===== src/rtl/la_clkmux4_ctrl_pkg.sv =====
// rtl/la_clkmux4_ctrl_pkg.sv - shared state encoding and helpers for the 4-input clock-mux controller
package la_clkmux4_ctrl_pkg;

  typedef enum logic [1:0] {
    IDLE  = 2'd0,
    BREAK = 2'd1,
    MAKE  = 2'd2,
    DONE  = 2'd3
  } state_t;

  function automatic logic [3:0] src_onehot(input logic [1:0] idx);
    return 4'b0001 << idx;
  endfunction

  // Down-counter width: enough for the longer of the two phases, never below 1 bit.
  function automatic int cnt_width(input int a, input int b);
    int m;
    m = (a > b) ? a : b;
    return (m <= 2) ? 1 : $clog2(m);
  endfunction

endpackage


===== src/rtl/la_clkctrl_timer.sv =====
// rtl/la_clkctrl_timer.sv - loadable down-counter that holds at zero
module la_clkctrl_timer #(
  parameter int W = 3
) (
  input  logic         clk,
  input  logic         nreset,
  input  logic         i_load,
  input  logic [W-1:0] i_load_val,
  input  logic         i_en,
  output logic         o_zero
);

  logic [W-1:0] r_cnt;

  always_ff @(posedge clk or negedge nreset) begin
    if (!nreset) begin
      r_cnt <= '0;
    end else if (i_load) begin
      r_cnt <= i_load_val;
    end else if (i_en && (r_cnt != '0)) begin
      r_cnt <= r_cnt - 1'b1;
    end
  end

  assign o_zero = (r_cnt == '0);

endmodule


===== src/rtl/la_clkmux4_ctrl.sv =====
// rtl/la_clkmux4_ctrl.sv - break-before-make select sequencer with automatic fail-over
module la_clkmux4_ctrl
  import la_clkmux4_ctrl_pkg::*;
#(
  parameter int DEFAULT_SEL   = 0,
  parameter int FALLBACK_SEL  = 0,
  parameter int BREAK_CYCLES  = 8,
  parameter int SETTLE_CYCLES = 8,
  parameter int FAILOVER      = 1
) (
  input  logic       clk,
  input  logic       nreset,
  input  logic       req_valid,
  input  logic [1:0] req_src,
  output logic       req_ready,
  input  logic [3:0] clk_ok,
  output logic [3:0] sel,
  output logic [1:0] cur_src,
  output logic       busy,
  output logic       done,
  output logic       err
);

  localparam int CNT_W = cnt_width(BREAK_CYCLES, SETTLE_CYCLES);
  localparam logic [CNT_W-1:0] BRK_LOAD = CNT_W'(BREAK_CYCLES - 1);
  localparam logic [CNT_W-1:0] SET_LOAD = CNT_W'(SETTLE_CYCLES - 1);
  localparam logic [1:0] DEF_IDX = 2'(DEFAULT_SEL);
  localparam logic [1:0] FB_IDX  = 2'(FALLBACK_SEL);

  if (DEFAULT_SEL < 0 || DEFAULT_SEL > 3) begin : g_bad_default
    $error("DEFAULT_SEL must be 0..3");
  end
  if (FALLBACK_SEL < 0 || FALLBACK_SEL > 3) begin : g_bad_fallback
    $error("FALLBACK_SEL must be 0..3");
  end
  if (BREAK_CYCLES < 1 || SETTLE_CYCLES < 1) begin : g_bad_cycles
    $error("BREAK_CYCLES and SETTLE_CYCLES must be >= 1");
  end
  if (FAILOVER != 0 && FAILOVER != 1) begin : g_bad_failover
    $error("FAILOVER must be 0 or 1");
  end

  state_t     r_state, w_state_nxt;
  logic [3:0] r_sel, w_sel_nxt;
  logic [1:0] r_cur_src, w_cur_nxt;
  logic [1:0] r_tgt, w_tgt_nxt;
  logic       r_busy, r_done, r_err;
  logic       w_done_nxt, w_err_nxt;
  logic       w_load, w_en, w_zero, w_failover;
  logic [CNT_W-1:0] w_load_val;

  la_clkctrl_timer #(.W(CNT_W)) u_timer (
    .clk        (clk),
    .nreset     (nreset),
    .i_load     (w_load),
    .i_load_val (w_load_val),
    .i_en       (w_en),
    .o_zero     (w_zero)
  );

  // Fail-over only moves to a live fallback; a dead fallback leaves the controller idle.
  assign w_failover = (FAILOVER != 0) && (r_state == IDLE) && !clk_ok[r_cur_src] &&
                      (r_cur_src != FB_IDX) && clk_ok[FB_IDX];
  assign req_ready  = (r_state == IDLE) && !w_failover;

  always_comb begin
    w_state_nxt = r_state;
    w_sel_nxt   = r_sel;
    w_cur_nxt   = r_cur_src;
    w_tgt_nxt   = r_tgt;
    w_done_nxt  = 1'b0;
    w_err_nxt   = 1'b0;
    w_load      = 1'b0;
    w_load_val  = '0;
    w_en        = 1'b0;
    case (r_state)
      IDLE: begin
        if (w_failover) begin
          w_err_nxt   = 1'b1;
          w_tgt_nxt   = FB_IDX;
          w_sel_nxt   = '0;
          w_load      = 1'b1;
          w_load_val  = BRK_LOAD;
          w_state_nxt = BREAK;
        end else if (req_valid) begin
          if (!clk_ok[req_src]) begin
            w_err_nxt = 1'b1;
          end else if (req_src == r_cur_src) begin
            w_done_nxt  = 1'b1;
            w_state_nxt = DONE;
          end else begin
            w_tgt_nxt   = req_src;
            w_sel_nxt   = '0;
            w_load      = 1'b1;
            w_load_val  = BRK_LOAD;
            w_state_nxt = BREAK;
          end
        end
      end
      BREAK: begin
        if (w_zero) begin
          w_sel_nxt   = src_onehot(r_tgt);
          w_load      = 1'b1;
          w_load_val  = SET_LOAD;
          w_state_nxt = MAKE;
        end else begin
          w_en = 1'b1;
        end
      end
      MAKE: begin
        if (w_zero) begin
          w_cur_nxt   = r_tgt;
          w_done_nxt  = 1'b1;
          w_state_nxt = DONE;
        end else begin
          w_en = 1'b1;
        end
      end
      DONE:    w_state_nxt = IDLE;
      default: w_state_nxt = IDLE;
    endcase
  end

  always_ff @(posedge clk or negedge nreset) begin
    if (!nreset) begin
      r_state   <= IDLE;
      r_sel     <= src_onehot(DEF_IDX);
      r_cur_src <= DEF_IDX;
      r_tgt     <= DEF_IDX;
      r_busy    <= 1'b0;
      r_done    <= 1'b0;
      r_err     <= 1'b0;
    end else begin
      r_state   <= w_state_nxt;
      r_sel     <= w_sel_nxt;
      r_cur_src <= w_cur_nxt;
      r_tgt     <= w_tgt_nxt;
      r_busy    <= (w_state_nxt != IDLE);
      r_done    <= w_done_nxt;
      r_err     <= w_err_nxt;
    end
  end

  assign sel     = r_sel;
  assign cur_src = r_cur_src;
  assign busy    = r_busy;
  assign done    = r_done;
  assign err     = r_err;

endmodule


===== config.mk =====
export PLATFORM = asap7
export DESIGN_NAME = la_clkmux4_ctrl
export DESIGN_NICKNAME = d
export VERILOG_FILES = /design/src/rtl/la_clkmux4_ctrl_pkg.sv /design/src/rtl/la_clkctrl_timer.sv /design/src/rtl/la_clkmux4_ctrl.sv
export SDC_FILE = /design/constraint.sdc
export NUM_CORES = 1
export LEC_CHECK = 0
export BUFFER_PORTS_ARGS = -buffer_cell BUFx2_ASAP7_75t_R
export CAP_MARGIN = 20
export CORE_ASPECT_RATIO = 0.5
export CORE_MARGIN = 1
export CORE_UTILIZATION = 45
export CORNER = BC
export DETAILED_ROUTE_END_ITERATION = 10
export GPL_TIMING_DRIVEN = 0
export PLACE_DENSITY = 0.67
export SYNTH_ARGS = -nofsm -noshare
export SYNTH_HDL_FRONTEND = slang
export SYNTH_SLANG_ARGS = --single-unit

===== constraint.sdc =====
# times in ps, capacitances in fF
create_clock -name clk -period 220 [get_ports clk]
set_input_delay 22 -clock clk [delete_from_list [all_inputs] [get_ports clk]]
set_output_delay 22 -clock clk [all_outputs]
set_load 0.5 [all_outputs]

======== After elaboration in Yosys (flattened, before gate mapping) ========
Index checks and enable logic that the tools add are counted.
operators by class
  $add $sub $neg .......................... 1
  order comparisons ....................... 2
  shift-type cells ........................ 1
  multiplexer cells ....................... 46
  eq/ne operators ......................... 9
  reductions and logical operators ........ 20
operators with widths
  operator                                                                      number
  3-bit 2-to-1 mux                                                              7
  2-bit 2-to-1 mux                                                              10
  4-bit 2-to-1 mux                                                              5
  1-bit 2-to-1 mux                                                              17
  2-bit nonzero test                                                            6
  2-bit one-hot mux with 4 select lines                                         1
  4-bit one-hot mux with 2 select lines                                         1
  2-bit by 3-bit less-than comparator with 1-bit output, second input constant  2
  3-bit inequality test, second input constant                                  2
  3-bit one-hot mux with 2 select lines                                         1
  1-bit logical AND                                                             5
  5-bit AND reduction                                                           1
  1-bit binary-select mux with 2-bit select                                     2
  2-bit equality test, second input constant                                    2
  1-bit one-hot mux with 2 select lines                                         2
  4-bit AND reduction                                                           1
  1-bit by 2-bit left shift with 4-bit output, first input constant             1
  3-bit logical NOT                                                             1
  3-bit by 2-bit inequality test with 1-bit output, second input constant       1
  3-bit nonzero test                                                            1
  3-bit by 1-bit subtractor with 3-bit output, second input constant            1
  2-bit by 1-bit equality test with 1-bit output, second input constant         1
  2-bit equality test                                                           1
  1-bit logical NOT                                                             2
  5 further kinds                                                               5
storage, ports and cells
  logic and storage cells ................. 87
  register bits after elaboration ......... 16
  input bits .............................. 9

======== Longest topological paths before layout ========
Gate-level depths: netlist of run 1.
  depth in word-level cells ............... 9
  depth in mapped cells ................... 7

======== Hierarchy ========
A second synthesis of run 1 with hierarchy kept.
second synthesis, totals
  cell total of the unflattened synthesis .. 104
  area total of the unflattened synthesis .. 13.836 µm²
by module, submodules not included
  module            instances  seq. area each (µm²)  area an instance (µm²)  cells each
  la_clkmux4_ctrl   1          4.928                 11.300                  86
  la_clkctrl_timer  1          1.137                 2.537                   18

======== Worst setup path before layout of run 1 ========
OpenSTA, ideal clock, no wires.
  path kind ............................... register to register
  start point ............................. register r_cur_src[1], in the netlist cur_src[1]
  end point ............................... register r_sel[0], in the netlist sel[0]
  library setup time ...................... 14.6 ps
  arrival time ............................ 159.4 ps
  stages on the path, launching flop included .. 7
  required time ........................... 205.4 ps
  path buffers ............................ 1
  slack ................................... 45.9 ps
  cells stage by stage .................... DFFASRHQNx1 XOR2x2 AO21x1 OR3x1 BUFx6f NAND3x2 AO21x2
on the way
  longest elaborated chain between the ends .. 8
  elaborated cells on any way between the ends .. 14
RTL lines
  item                                                                                    line                    text
  start, declared                                                                         la_clkmux4_ctrl.sv:45   logic [1:0] r_cur_src, w_cur_nxt;
  start signal, assigned                                                                  la_clkmux4_ctrl.sv:136  r_cur_src <= w_cur_nxt;
  1-bit binary-select mux with 2-bit select                                               la_clkmux4_ctrl.sv:62   assign w_failover = (FAILOVER != 0) && (r_state == IDLE) && !clk_ok[r_cur_src] &&
  1-bit 2-to-1 mux (not written as such)                                                  la_clkmux4_ctrl.sv:62
  1-bit logical NOT                                                                       la_clkmux4_ctrl.sv:62
  1-bit logical AND (2 in a row)                                                          la_clkmux4_ctrl.sv:62
  1-bit logical AND                                                                       la_clkmux4_ctrl.sv:63   (r_cur_src != FB_IDX) && clk_ok[FB_IDX];
  3-bit inequality test (no line) (tied with other cells)                                 -
  5-bit AND reduction (no line) or 4-bit one-hot mux with 2 select lines (tied branches)  -
  end signal, assigned                                                                    la_clkmux4_ctrl.sv:127  r_sel <= src_onehot(DEF_IDX);
  end signal, assigned                                                                    la_clkmux4_ctrl.sv:135  r_sel <= w_sel_nxt;
  end, declared                                                                           la_clkmux4_ctrl.sv:44   logic [3:0] r_sel, w_sel_nxt;
Several ways; a longest one is shown, not always the timed one. The select of a mux whose other input is x is not followed.
A chain may end at the register's enable or synchronous reset.

======== Worst setup path in the final report of run 1 ========
  start point ............................. register r_state[1]
  end point ............................... output req_ready
on the way
  longest elaborated chain between the ends .. 6
RTL lines
  item                            line                                          text
  start, declared                 la_clkmux4_ctrl.sv:43                         state_t r_state, w_state_nxt;
  start signal, assigned          la_clkmux4_ctrl.sv:134                        r_state <= w_state_nxt;
  2-bit logical NOT *             la_clkmux4_ctrl.sv:62, la_clkmux4_ctrl.sv:64
  1-bit logical AND (2 in a row)  la_clkmux4_ctrl.sv:62
  1-bit logical AND               la_clkmux4_ctrl.sv:63
  1-bit logical NOT               la_clkmux4_ctrl.sv:64                         assign req_ready = (r_state == IDLE) && !w_failover;
  1-bit logical AND *             la_clkmux4_ctrl.sv:64
  end, declared                   la_clkmux4_ctrl.sv:15                         output logic req_ready,
Every way passes the cells marked *; elsewhere a longest branch is shown, timed or not.

==> impl_metrics.csv, run 1 <==
group,metric,value,unit
sta,max_freq,4690,MHz
sta,rsz0062_at_grt,"no",
grt,grt_usage,5.69,%
logic_synthesis,ys_warn_count,1,
setup_path,crit_slowest_cell,"DFFASRHQNx1",
sta,skew,2.17,ps
clock_tree,clkSinkCount,16,
finish,diodes,0,
logic_synthesis,synth_cells,103,
logic_synthesis,syn_area,14.6,um2
routing,route.m3.wl,113,um
setup_path,rrSetupSlack,25,ps
floorplanning,ios,19,
routing,wl_m2,110,um
setup_path,required,198,ps
logic_synthesis,synthTopCellsByArea,"DFFASRHQNx1 42%, AND3x1 4.8%, NAND2x1 4.8%, INVx1 4.5%, AO21x2 4.2%",
setup_path,cp_num_buf_inv,4,
finish,fillers,180,
clock_tree,cts_buffers,3,
routing,routed.top_layer,"M5",
finish,final_area,18.2,um2
floorplanning,die-area,60.6,um2
setup_path,rr_endpoint,"sel[3]",
routing,wirelength,258,um
grt,grt_pass1_vias,960,
logic_synthesis,yosysTopAreaCell,"DFFASRHQNx1",
finish,nets,155,
placed_design,port_buffers,18,
finish,drive_above_1_share,44.8,%
routing,wl_m4,21,um
logic_synthesis,syn_avg_cell_area,0.142,um2
grt,grt_overflow_total,0,
finish,multi_input_area,6.85,um2
floorplanning,start_util,48.3,%
clock_tree,clk_pin_slew,21,ps
setup_path,crit_chain,"BUFx6f > INVx4 > OR3x1 > AO221x2 > BUFx12f > AND3x1 > BUFx2",
setup_path,cpPeakStageDelay,45,ps
sta,slew_viol_final,0,
setup_path,worst-setup-path-type,"reg2out",
floorplanning,rows,14,
pwr,power_leakage,10.8,nW
routing,post_drt_wl_per_cell,1.49,um
setup_path,crit_family,"buffers and inverters",
sta,hold_viol,0,
routing,drt_iter0_markers,21,
setup_path,cp_max_fo,10,
sta,tightest_slew,53.7,ps
logic_synthesis,ys_ff_latch,16,
finish,final_common_cell,"BUFx2",
sta,max_slew_margin,83.2,%
min_path,hold_class,"in2async",
pwr,ir_worst_vdd,6170,uV
routing,drc,0,
finish,layout_common_cells,"22 x BUFx2, 16 x DFFASRHQNx1, 16 x TIEHIx1, 15 x INVx1",
finish,register_area,6.07,um2
outcome,status,"complete, no violations",
setup_path,critPathArrivalTime,191,ps
setup_path,start_kind,"flop",
routing,antenna_left,0,
placed_design,place_congestion,0.546,
logic_synthesis,seq_area_frac_synth,41.6,%
routing,dr.pass1.iters,4,
setup_path,end_kind,"output pin",
clock_tree,clk_path_buf_depth,2,
setup_path,rr_startpoint,"r_state[0]",
clock_tree,cts_max_level,1,
clock_tree,cts_tree,"done",
grt,grt_max_degree,17,
sta,min_period,213,ps
clock_tree,cts_root_buffer,"BUFx2",
floorplanning,die_x,10.1,um
setup_path,ff2ff_path_depth,8,
routing,num_vias,1033,
flow_run,max_cap_viol_count,0,
sta,finalHoldWorstSlack,3.56,ps
logic_synthesis,synth.distinct_cells,30,
routing,viasPerCell,5.97,
logic_synthesis,synth_top_area_share,41.6,%
sta,setup_viol_count_final,0,
clock_tree,clk_latency,32,ps
grt,grt_pass1_wl,421,um
sta,finalSetupTns,0,ps
placed_design,dp_hpwl,204,um
floorplanning,core_region_area,30.2,um2
floorplanning,die_y,6.03,um
pwr,pwr_density_cell,38200,nW/um2
placed_design,placed_area,17.4,um2
finish,syn_to_final_growth,24.7,%
sta,period_share,97.0,%
-- metal layers --
layer / track usage, % / vias to the layer above
M5: 2.03 / 0
M6: 0 / 0
M1: - / 403
M4: 2.70 / 15
M7: 0 / -
M3: 10.6 / 59
M2: 12.5 / 556
-- cell usage after synthesis --
cell,number
DFFASRHQNx1,16
INVx1,15
AND3x1,8
NAND2x1,8
AO21x2,6
OR3x1,4
AND2x2,3
AND4x1,3
AO21x1,3
BUFx6f,3
NOR2x1,3
OA211x2,3
OR3x2,3
XNOR2x2,3
AND4x2,2
INVx2,2
NAND3x1,2
OA21x2,2
OR2x2,2
XOR2x2,2
AND2x4,1
AO221x1,1
AO221x2,1
BUFx12f,1
INVx3,1
INVx4,1
NAND2x2,1
NAND3x2,1
OAI21x1,1
TIEHIx1,1
-- where the power goes --
group          total (mW)  switching (mW)  internal [mW]  leakage [nW]
clock              0.0743          0.0355         0.0388         0.283
sequential          0.214          0.0444          0.170          1.78
combinational       0.407           0.166          0.242          8.71
-- logic make-up after synthesis --
family	count (synthesis)	synth area share, %
AO/OA/AOI/OAI	17	12.7
XOR/XNOR	5	5.49
buffers and inverters	23	11.2
flip-flops	16	41.6
other	1	0.300
AND/OR/NAND/NOR	41	28.8
-- layout make-up --
cell class | instances | area share [%]
Inverter | 19 | 5.13
Timing Repair Buffer | 23 | 9.54
Tie cell | 16 | 3.85
Buffer | 4 | 3.85
Tap cell | 28 | 4.49
Sequential cell | 16 | 33.3
Clock buffer | 4 | 2.16
Multi-Input combinational cell | 63 | 37.7
-- repair_timing --
item,in CTS,in global routing
hold endpoints to repair,16,0
hold buffers,1,0
pin swaps,0,0
resized for setup,0,0
setup endpoints to repair,1,1
setup buffers,1,3
-- flip-flops by register name (all words and copies together), names as in the netlist --
name and flops:
r_tgt 2, cur_src 2, done 1, sel 4, r_state 2, err 1, busy 1, u_timer.r_cnt 3
-- stage by stage --
step / worst slack, ps / power, mW / instances / util [%]
2_1_floorplan: 45.9 / 0.542 / 118 / -
3_3_place_gp: 37.5 / 0.604 / 164 / 57.5
3_5_place_dp: 37.3 / 0.606 / 164 / 57.5
4_1_cts: 3.47 / 0.681 / 170 / 59.4
5_1_grt: 1.17 / 0.720 / 173 / 60.2
6_report: 6.67 / 0.696 / 173 / 60.2
-- worst max path at each step --
| stage | endpoint | start | depth (start not counted) |
|---|---|---|---|
| after floorplan | sel[0] | cur_src[1] | 6 |
| after global placement | req_ready | r_state[0] | 7 |
| after detailed placement | req_ready | r_state[1] | 7 |
| after CTS | req_ready | r_state[1] | 7 |
| after global routing | req_ready | r_state[1] | 7 |
| final | req_ready | r_state[1] | 7 |
(Power assumes the default switching activity.)
==> inputs of run 2 (changes only) <==
--- a/config.mk
+++ b/config.mk
@@ -6,7 +6,6 @@
 export NUM_CORES = 1
 export LEC_CHECK = 0
 export BUFFER_PORTS_ARGS = -buffer_cell BUFx2_ASAP7_75t_R
-export CAP_MARGIN = 20
 export CORE_ASPECT_RATIO = 0.5
 export CORE_MARGIN = 1
 export CORE_UTILIZATION = 45
==> constraint.sdc (replaced) <==
# times in ps, capacitances in fF
create_clock -name clk -period 270 [get_ports clk]
set_input_delay 27 -clock clk [delete_from_list [all_inputs] [get_ports clk]]
set_output_delay 27 -clock clk [all_outputs]
set_load 0.5 [all_outputs]
==> run 2 against run 1 <==
  * Global-route usage hardly changed
  * Combinational power down 22%
  * Total power decreased by 21%
  * Register-to-register slack improved by 59 ps
  * Via count down 3.6%
  * Critical path depth stayed put
  * Wire length is 1.2% lower
  * Design area down 1.9%
  * Sequential power decreased by 19%
  * Clock skew hardly changed
  * Core utilization decreased by 1.2 points
  * Clock power down 18%
  * Critical path type unchanged
  * Critical endpoint unchanged
==> impl_metrics.csv, run 2 (synthesis gave the netlist of run 1 again) <==
group,metric,value,unit
setup_path,crit_slowest_cell,"DFFASRHQNx1",
routing,route.m3.wl,110,um
clock_tree,clk_path_buf_depth,2,
sta,slew_viol_final,0,
clock_tree,cts_buffers,3,
routing,num_vias,996,
clock_tree,cts_max_level,1,
placed_design,dp_hpwl,204,um
pwr,power_leakage,10.3,nW
floorplanning,start_util,48.3,%
pwr,pwr_density_cell,30900,nW/um2
grt,use_m3,10.6,%
sta,rsz0062_at_grt,"no",
grt,grt_pass1_wl,420,um
clock_tree,cts_setup_buffers,0,
routing,wl_m4,20,um
routing,drt_iter0_markers,25,
grt,grt_max_degree,17,
grt,grt_most_used_layer,"M2",
grt,grt_usage,5.68,%
grt,grt_overflow_total,0,
clock_tree,clk_pin_slew,21,ps
setup_path,critPathArrivalTime,200,ps
routing,viasPerCell,5.89,
outcome,status,"complete, no violations",
sta,skew,2.13,ps
sta,tightest_slew,54.3,ps
setup_path,start_kind,"flop",
sta,max_slew_margin,83.0,%
grt,grt_pass1_vias,954,
pwr,ir_worst_vdd,4990,uV
setup_path,cpPeakStageDelay,45,ps
routing,wirelength,255,um
grt,use_m2,12.5,%
floorplanning,die_x,10.1,um
finish,final_common_cell,"BUFx2",
grt,gr-usage-m4,2.70,%
finish,layout_common_cells,"22 x BUFx2, 16 x DFFASRHQNx1, 16 x TIEHIx1, 15 x INVx1",
sta,period_share,84.1,%
clock_tree,clkSinkCount,16,
sta,max_freq,4400,MHz
sta,setup_viol_count_final,0,
routing,drc,0,
setup_path,worst-setup-path-type,"reg2out",
min_path,hold_class,"in2async",
finish,syn_to_final_growth,22.3,%
finish,fillers,181,
clock_tree,cts-resized-gates,0,
routing,wl_m2,112,um
sta,min_period,227,ps
placed_design,place_congestion,0.546,
setup_path,required,243,ps
finish,final_core_util,59.1,%
clock_tree,cts_tree,"done",
routing,dr.pass1.iters,4,
routing,post_drt_wl_per_cell,1.51,um
floorplanning,die_y,6.03,um
setup_path,crit_chain,"BUFx6f > INVx4 > OR3x1 > AO221x2 > BUFx12f > AND3x1 > BUFx2",
routing,antenna_left,0,
floorplanning,die-area,60.6,um2
finish,nets,151,
floorplanning,core_region_area,30.2,um2
finish,diodes,0,
setup_path,cp_max_fo,10,
sta,hold_viol,0,
finish,largest_register_ffs,4,
clock_tree,clk_latency,33,ps
flow_run,max_cap_viol_count,0,
setup_path,end_kind,"output pin",
finish,drive_above_1_share,43.3,%
floorplanning,ios,19,
clock_tree,postCtsHoldBufs,1,
clock_tree,cts_root_buffer,"BUFx2",
placed_design,port_buffers,18,
sta,finalSetupTns,0,ps
floorplanning,rows,14,
[run 2: cell types whose count changed in the layout (fill, tap and decap cells not counted)]
cell / change
BUFx3: -4
[run 2: per-layer routing]
layer | share of wire, % | vias up
M1 | - | 395
M2 | 44 | 533
M3 | 43 | 55
M4 | 7.8 | 13
M5 | 4.7 | 0
M6 | 0 | 0
M7 | 0 | -
[run 2: path summary, 6_finish.rpt]
check                                      start          endpoint  slack, ps  depth (start not counted)
worst max-delay path                  r_state[1]         req_ready         43                          7
worst min-delay path                      nreset        r_state[0]          9                          2
worst max register to register        cur_src[1]            sel[3]         84                          6
worst min register to register  u_timer.r_cnt[2]  u_timer.r_cnt[2]         56                          2
max in group asynchronous                 nreset            sel[0]        230                          2
min in group clk                      req_src[0]          r_tgt[0]         16                          2
[run 2: area by class of cell]
class / count / area (um2) / area share (%)
multi-input cells: 63 / 6.85 / 38.4
tie cells: 16 / 0.700 / 3.92
inverters: 19 / 0.933 / 5.23
plain buffers: 4 / 0.700 / 3.92
flip-flops and latches: 16 / 6.07 / 34.0
clock buffers: 4 / 0.394 / 2.21
repair buffers: 19 / 1.39 / 7.76
well taps: 28 / 0.816 / 4.58
[run 2: report_power, final]
| group | total [mW] | internal [mW] | leakage (nW) | switching, mW |
|---|---|---|---|---|
| Sequential | 0.174 | 0.138 | 1.78 | 0.0360 |
| Combinational | 0.317 | 0.185 | 8.25 | 0.132 |
| Clock | 0.0607 | 0.0316 | 0.283 | 0.0291 |
| Total | 0.552 | 0.355 | 10.3 | 0.197 |
[run 2: stage by stage]
stage / hold slack [ps] / std cells / power (mW) / instance area (um2) / setup slack [ps]
6_report: 8.51 / 169 / 0.552 / 17.8 / 43.0
5_1_grt: 8.49 / 169 / 0.572 / 17.8 / 37.8
4_1_cts: 9.24 / 169 / 0.554 / 17.8 / 43.8
3_5_place_dp: 33.6 / 164 / 0.494 / 17.4 / 82.3
3_3_place_gp: 33.4 / 164 / 0.492 / 17.4 / 82.5
2_1_floorplan: 1.21 / 118 / 0.442 / 15.3 / 95.9
[run 2: worst max-delay path, delay by kind of cell, from the launching register on]
| family | cells | cell delay, ps |
|---|---|---|
| flops | 1 | 45 |
| simple gates | 2 | 33 |
| compound gates | 1 | 34 |
| buf+inv | 4 | 54 |
==> inputs of run 3 (changes only) <==
--- a/config.mk
+++ b/config.mk
@@ -12,7 +12,7 @@
 export CORNER = BC
 export DETAILED_ROUTE_END_ITERATION = 10
 export GPL_TIMING_DRIVEN = 0
-export PLACE_DENSITY = 0.67
+export PLACE_DENSITY = 0.7
 export SYNTH_ARGS = -nofsm -noshare
 export SYNTH_HDL_FRONTEND = slang
 export SYNTH_SLANG_ARGS = --single-unit
==> constraint.sdc (replaced) <==
# times in ps, capacitances in fF
create_clock -name clk -period 200 [get_ports clk]
set_input_delay 20 -clock clk [delete_from_list [all_inputs] [get_ports clk]]
set_output_delay 20 -clock clk [all_outputs]
set_load 0.5 [all_outputs]
==> run 3 against run 2 <==
  * Core utilization is 0.97 points higher
  * Highest routed layer unchanged
  * Global-route usage grew 0.49 points
  * Critical path type is now reg2reg
  * Sequential power increased by 34%
  * Hold slack worse by 8.2 ps
  * Register-to-register slack worse by 79 ps
  * Largest power group unchanged
  * Via count up 8.2%
  * Wire length grew 7.8%
==> impl_metrics.csv, run 3 (synthesis gave the netlist of run 1 again) <==
group,metric,value,unit
floorplanning,start_util,48.3,%
setup_path,start_kind,"flop",
placed_design,port_buffers,18,
routing,viasPerCell,6.20,
setup_path,rr_startpoint,"r_state[1]",
placed_design,place_congestion,0.522,
floorplanning,die-area,60.6,um2
clock_tree,cts_root_buffer,"BUFx2",
placed_design,dp_slack,18.5,ps
setup_path,rr_endpoint,"sel[3]",
routing,dr.pass1.iters,2,
finish,multi_input_area,6.85,um2
grt,use_m2,13.9,%
routing,wl_m2,109,um
pwr,power_frac_seq,30.4,%
placed_design,dp_hpwl,199,um
clock_tree,clk_latency,33,ps
clock_tree,clk_pin_slew,21,ps
grt,grt_pass1_vias,1002,
pwr,p_int,0.497,mW
routing,num_vias,1078,
finish,largest_register_ffs,4,
sta,tightest_slew,57.8,ps
finish,final_common_cell,"BUFx2",
routing,wirelength,275,um
finish,layout_common_cells,"21 x BUFx2, 16 x DFFASRHQNx1, 16 x TIEHIx1, 15 x INVx1",
pwr,clock_power_share,10.7,%
routing,drc,0,
pwr,p_sw,0.274,mW
routing,drt_iter0_markers,5,
finish,final_core_util,60.0,%
finish,nets,156,
grt,grt_most_used_layer,"M2",
floorplanning,ios,19,
grt,grt_max_degree,17,
routing,route.m3.wl,126,um
routing,post_drt_wl_per_cell,1.58,um
pwr,switching_share,35.6,%
sta,max_slew_margin,81.9,%
min_path,hold_class,"in2async",
finish,syn_to_final_growth,24.3,%
floorplanning,die_x,10.1,um
clock_tree,cts_tree,"done",
floorplanning,rows,14,
finish,diodes,0,
finish,register_area,6.07,um2
clock_tree,clkSinkCount,16,
pwr,ir_worst_vdd,5790,uV
pwr,power_leakage,10.4,nW
setup_path,end_kind,"flop",
grt,gr-usage-m4,2.16,%
sta,setup_slack,5.00,ps
floorplanning,core_region_area,30.2,um2
setup_path,cp_max_fo,9,
clock_tree,cts_max_level,1,
sta,period_share,97.5,%
pwr,pwr_density_cell,42500,nW/um2
grt,grt_usage,6.17,%
sta,min_period,195,ps
routing,wl_m4,25,um
grt,grt_pass1_wl,459,um
sta,slew_viol_final,0,
clock_tree,clk_path_buf_depth,2,
setup_path,worst-setup-path-type,"reg2reg",
grt,use_m3,11.6,%
clock_tree,cts_buffers,3,
finish,drive_above_1_share,45.2,%
grt,grt_overflow_total,0,
outcome,status,"complete, no violations",
setup_path,ff2ff_path_depth,8,
pwr,p_comb_share,58.9,%
sta,rsz0062_at_grt,"no",
routing,antenna_left,0,
sta,max_freq,5130,MHz
flow_run,max_cap_viol_count,0,
setup_path,rrSetupSlack,5,ps
sta,skew,2.45,ps
finish,fillers,196,
setup_path,required,220,ps
setup_path,critPathArrivalTime,215,ps
sta,setup_viol_count_final,0,
sta,hold_viol,0,
floorplanning,die_y,6.03,um
-- run 3: worst max-delay path by stage --
stage	start	to	slack, ps	depth (start not counted)
CTS	r_state[1]	req_ready	-6	7
global route	r_state[1]	req_ready	0.01	6
finish	r_state[1]	sel[3]	5	8
floorplan	cur_src[1]	sel[0]	26	6
detailed placement	cur_src[1]	sel[1]	19	6
global placement	r_state[1]	req_ready	18	7
-- run 3: cell type report --
class | count | share of cell area (%)
Buffer | 3 | 2.41
Multi-Input combinational cell | 63 | 37.8
Inverter | 19 | 5.23
Sequential cell | 16 | 33.4
Clock buffer | 4 | 2.17
Tie cell | 16 | 3.86
Tap cell | 28 | 4.50
Timing Repair Buffer | 25 | 10.6
-- run 3: critical path, stage by stage (launching register included) --
cell and delay, ps:
DFFASRHQNx1 45, BUFx6f 17, BUFx3 17, NAND3x1 18, AO21x1 15, OR3x1 14, BUFx6f 17, AND4x2 26
AO21x2 12
-- run 3: per-layer routing --
| metal | vias to the layer above | part of all wire (%) |
|---|---|---|
| M7 | - | 0 |
| M6 | 0 | 0 |
| M5 | 0 | 5.1 |
| M4 | 16 | 9.1 |
| M3 | 62 | 46 |
| M2 | 595 | 40 |
| M1 | 405 | - |
-- run 3: repair_timing --
action | CTS | global route
endpoints found under the hold margin | 16 | 0
hold buffers | 1 | 0
pin swaps | 1 | 1
setup buffers | 6 | 0
setup endpoints to repair | 1 | 8
gates resized for setup | 2 | 0
-- run 3: metrics by stage --
step / power [mW] / area [um2] / std cells / setup TNS [ps] / hold WS, ps
final: 0.771 / 18.1 / 174 / 0 / 0.320
after global routing: 0.798 / 18.1 / 174 / 0 / 1.90
after CTS: 0.777 / 18.4 / 175 / -6.29 / 1.95
after detailed placement: 0.665 / 17.4 / 164 / 0 / 27.0
after global placement: 0.663 / 17.4 / 164 / 0 / 26.5
after floorplan: 0.596 / 15.3 / 118 / 0 / -5.79
-- run 3: power by group through the flow --
stage	registers [mW]	logic, mW	clock network (mW)
6_report	0.234	0.454	0.0823
5_1_grt	0.238	0.473	0.0865
4_1_cts	0.234	0.459	0.0833
3_5_place_dp	0.239	0.427	0
3_3_place_gp	0.238	0.425	0
2_1_floorplan	0.231	0.365	0
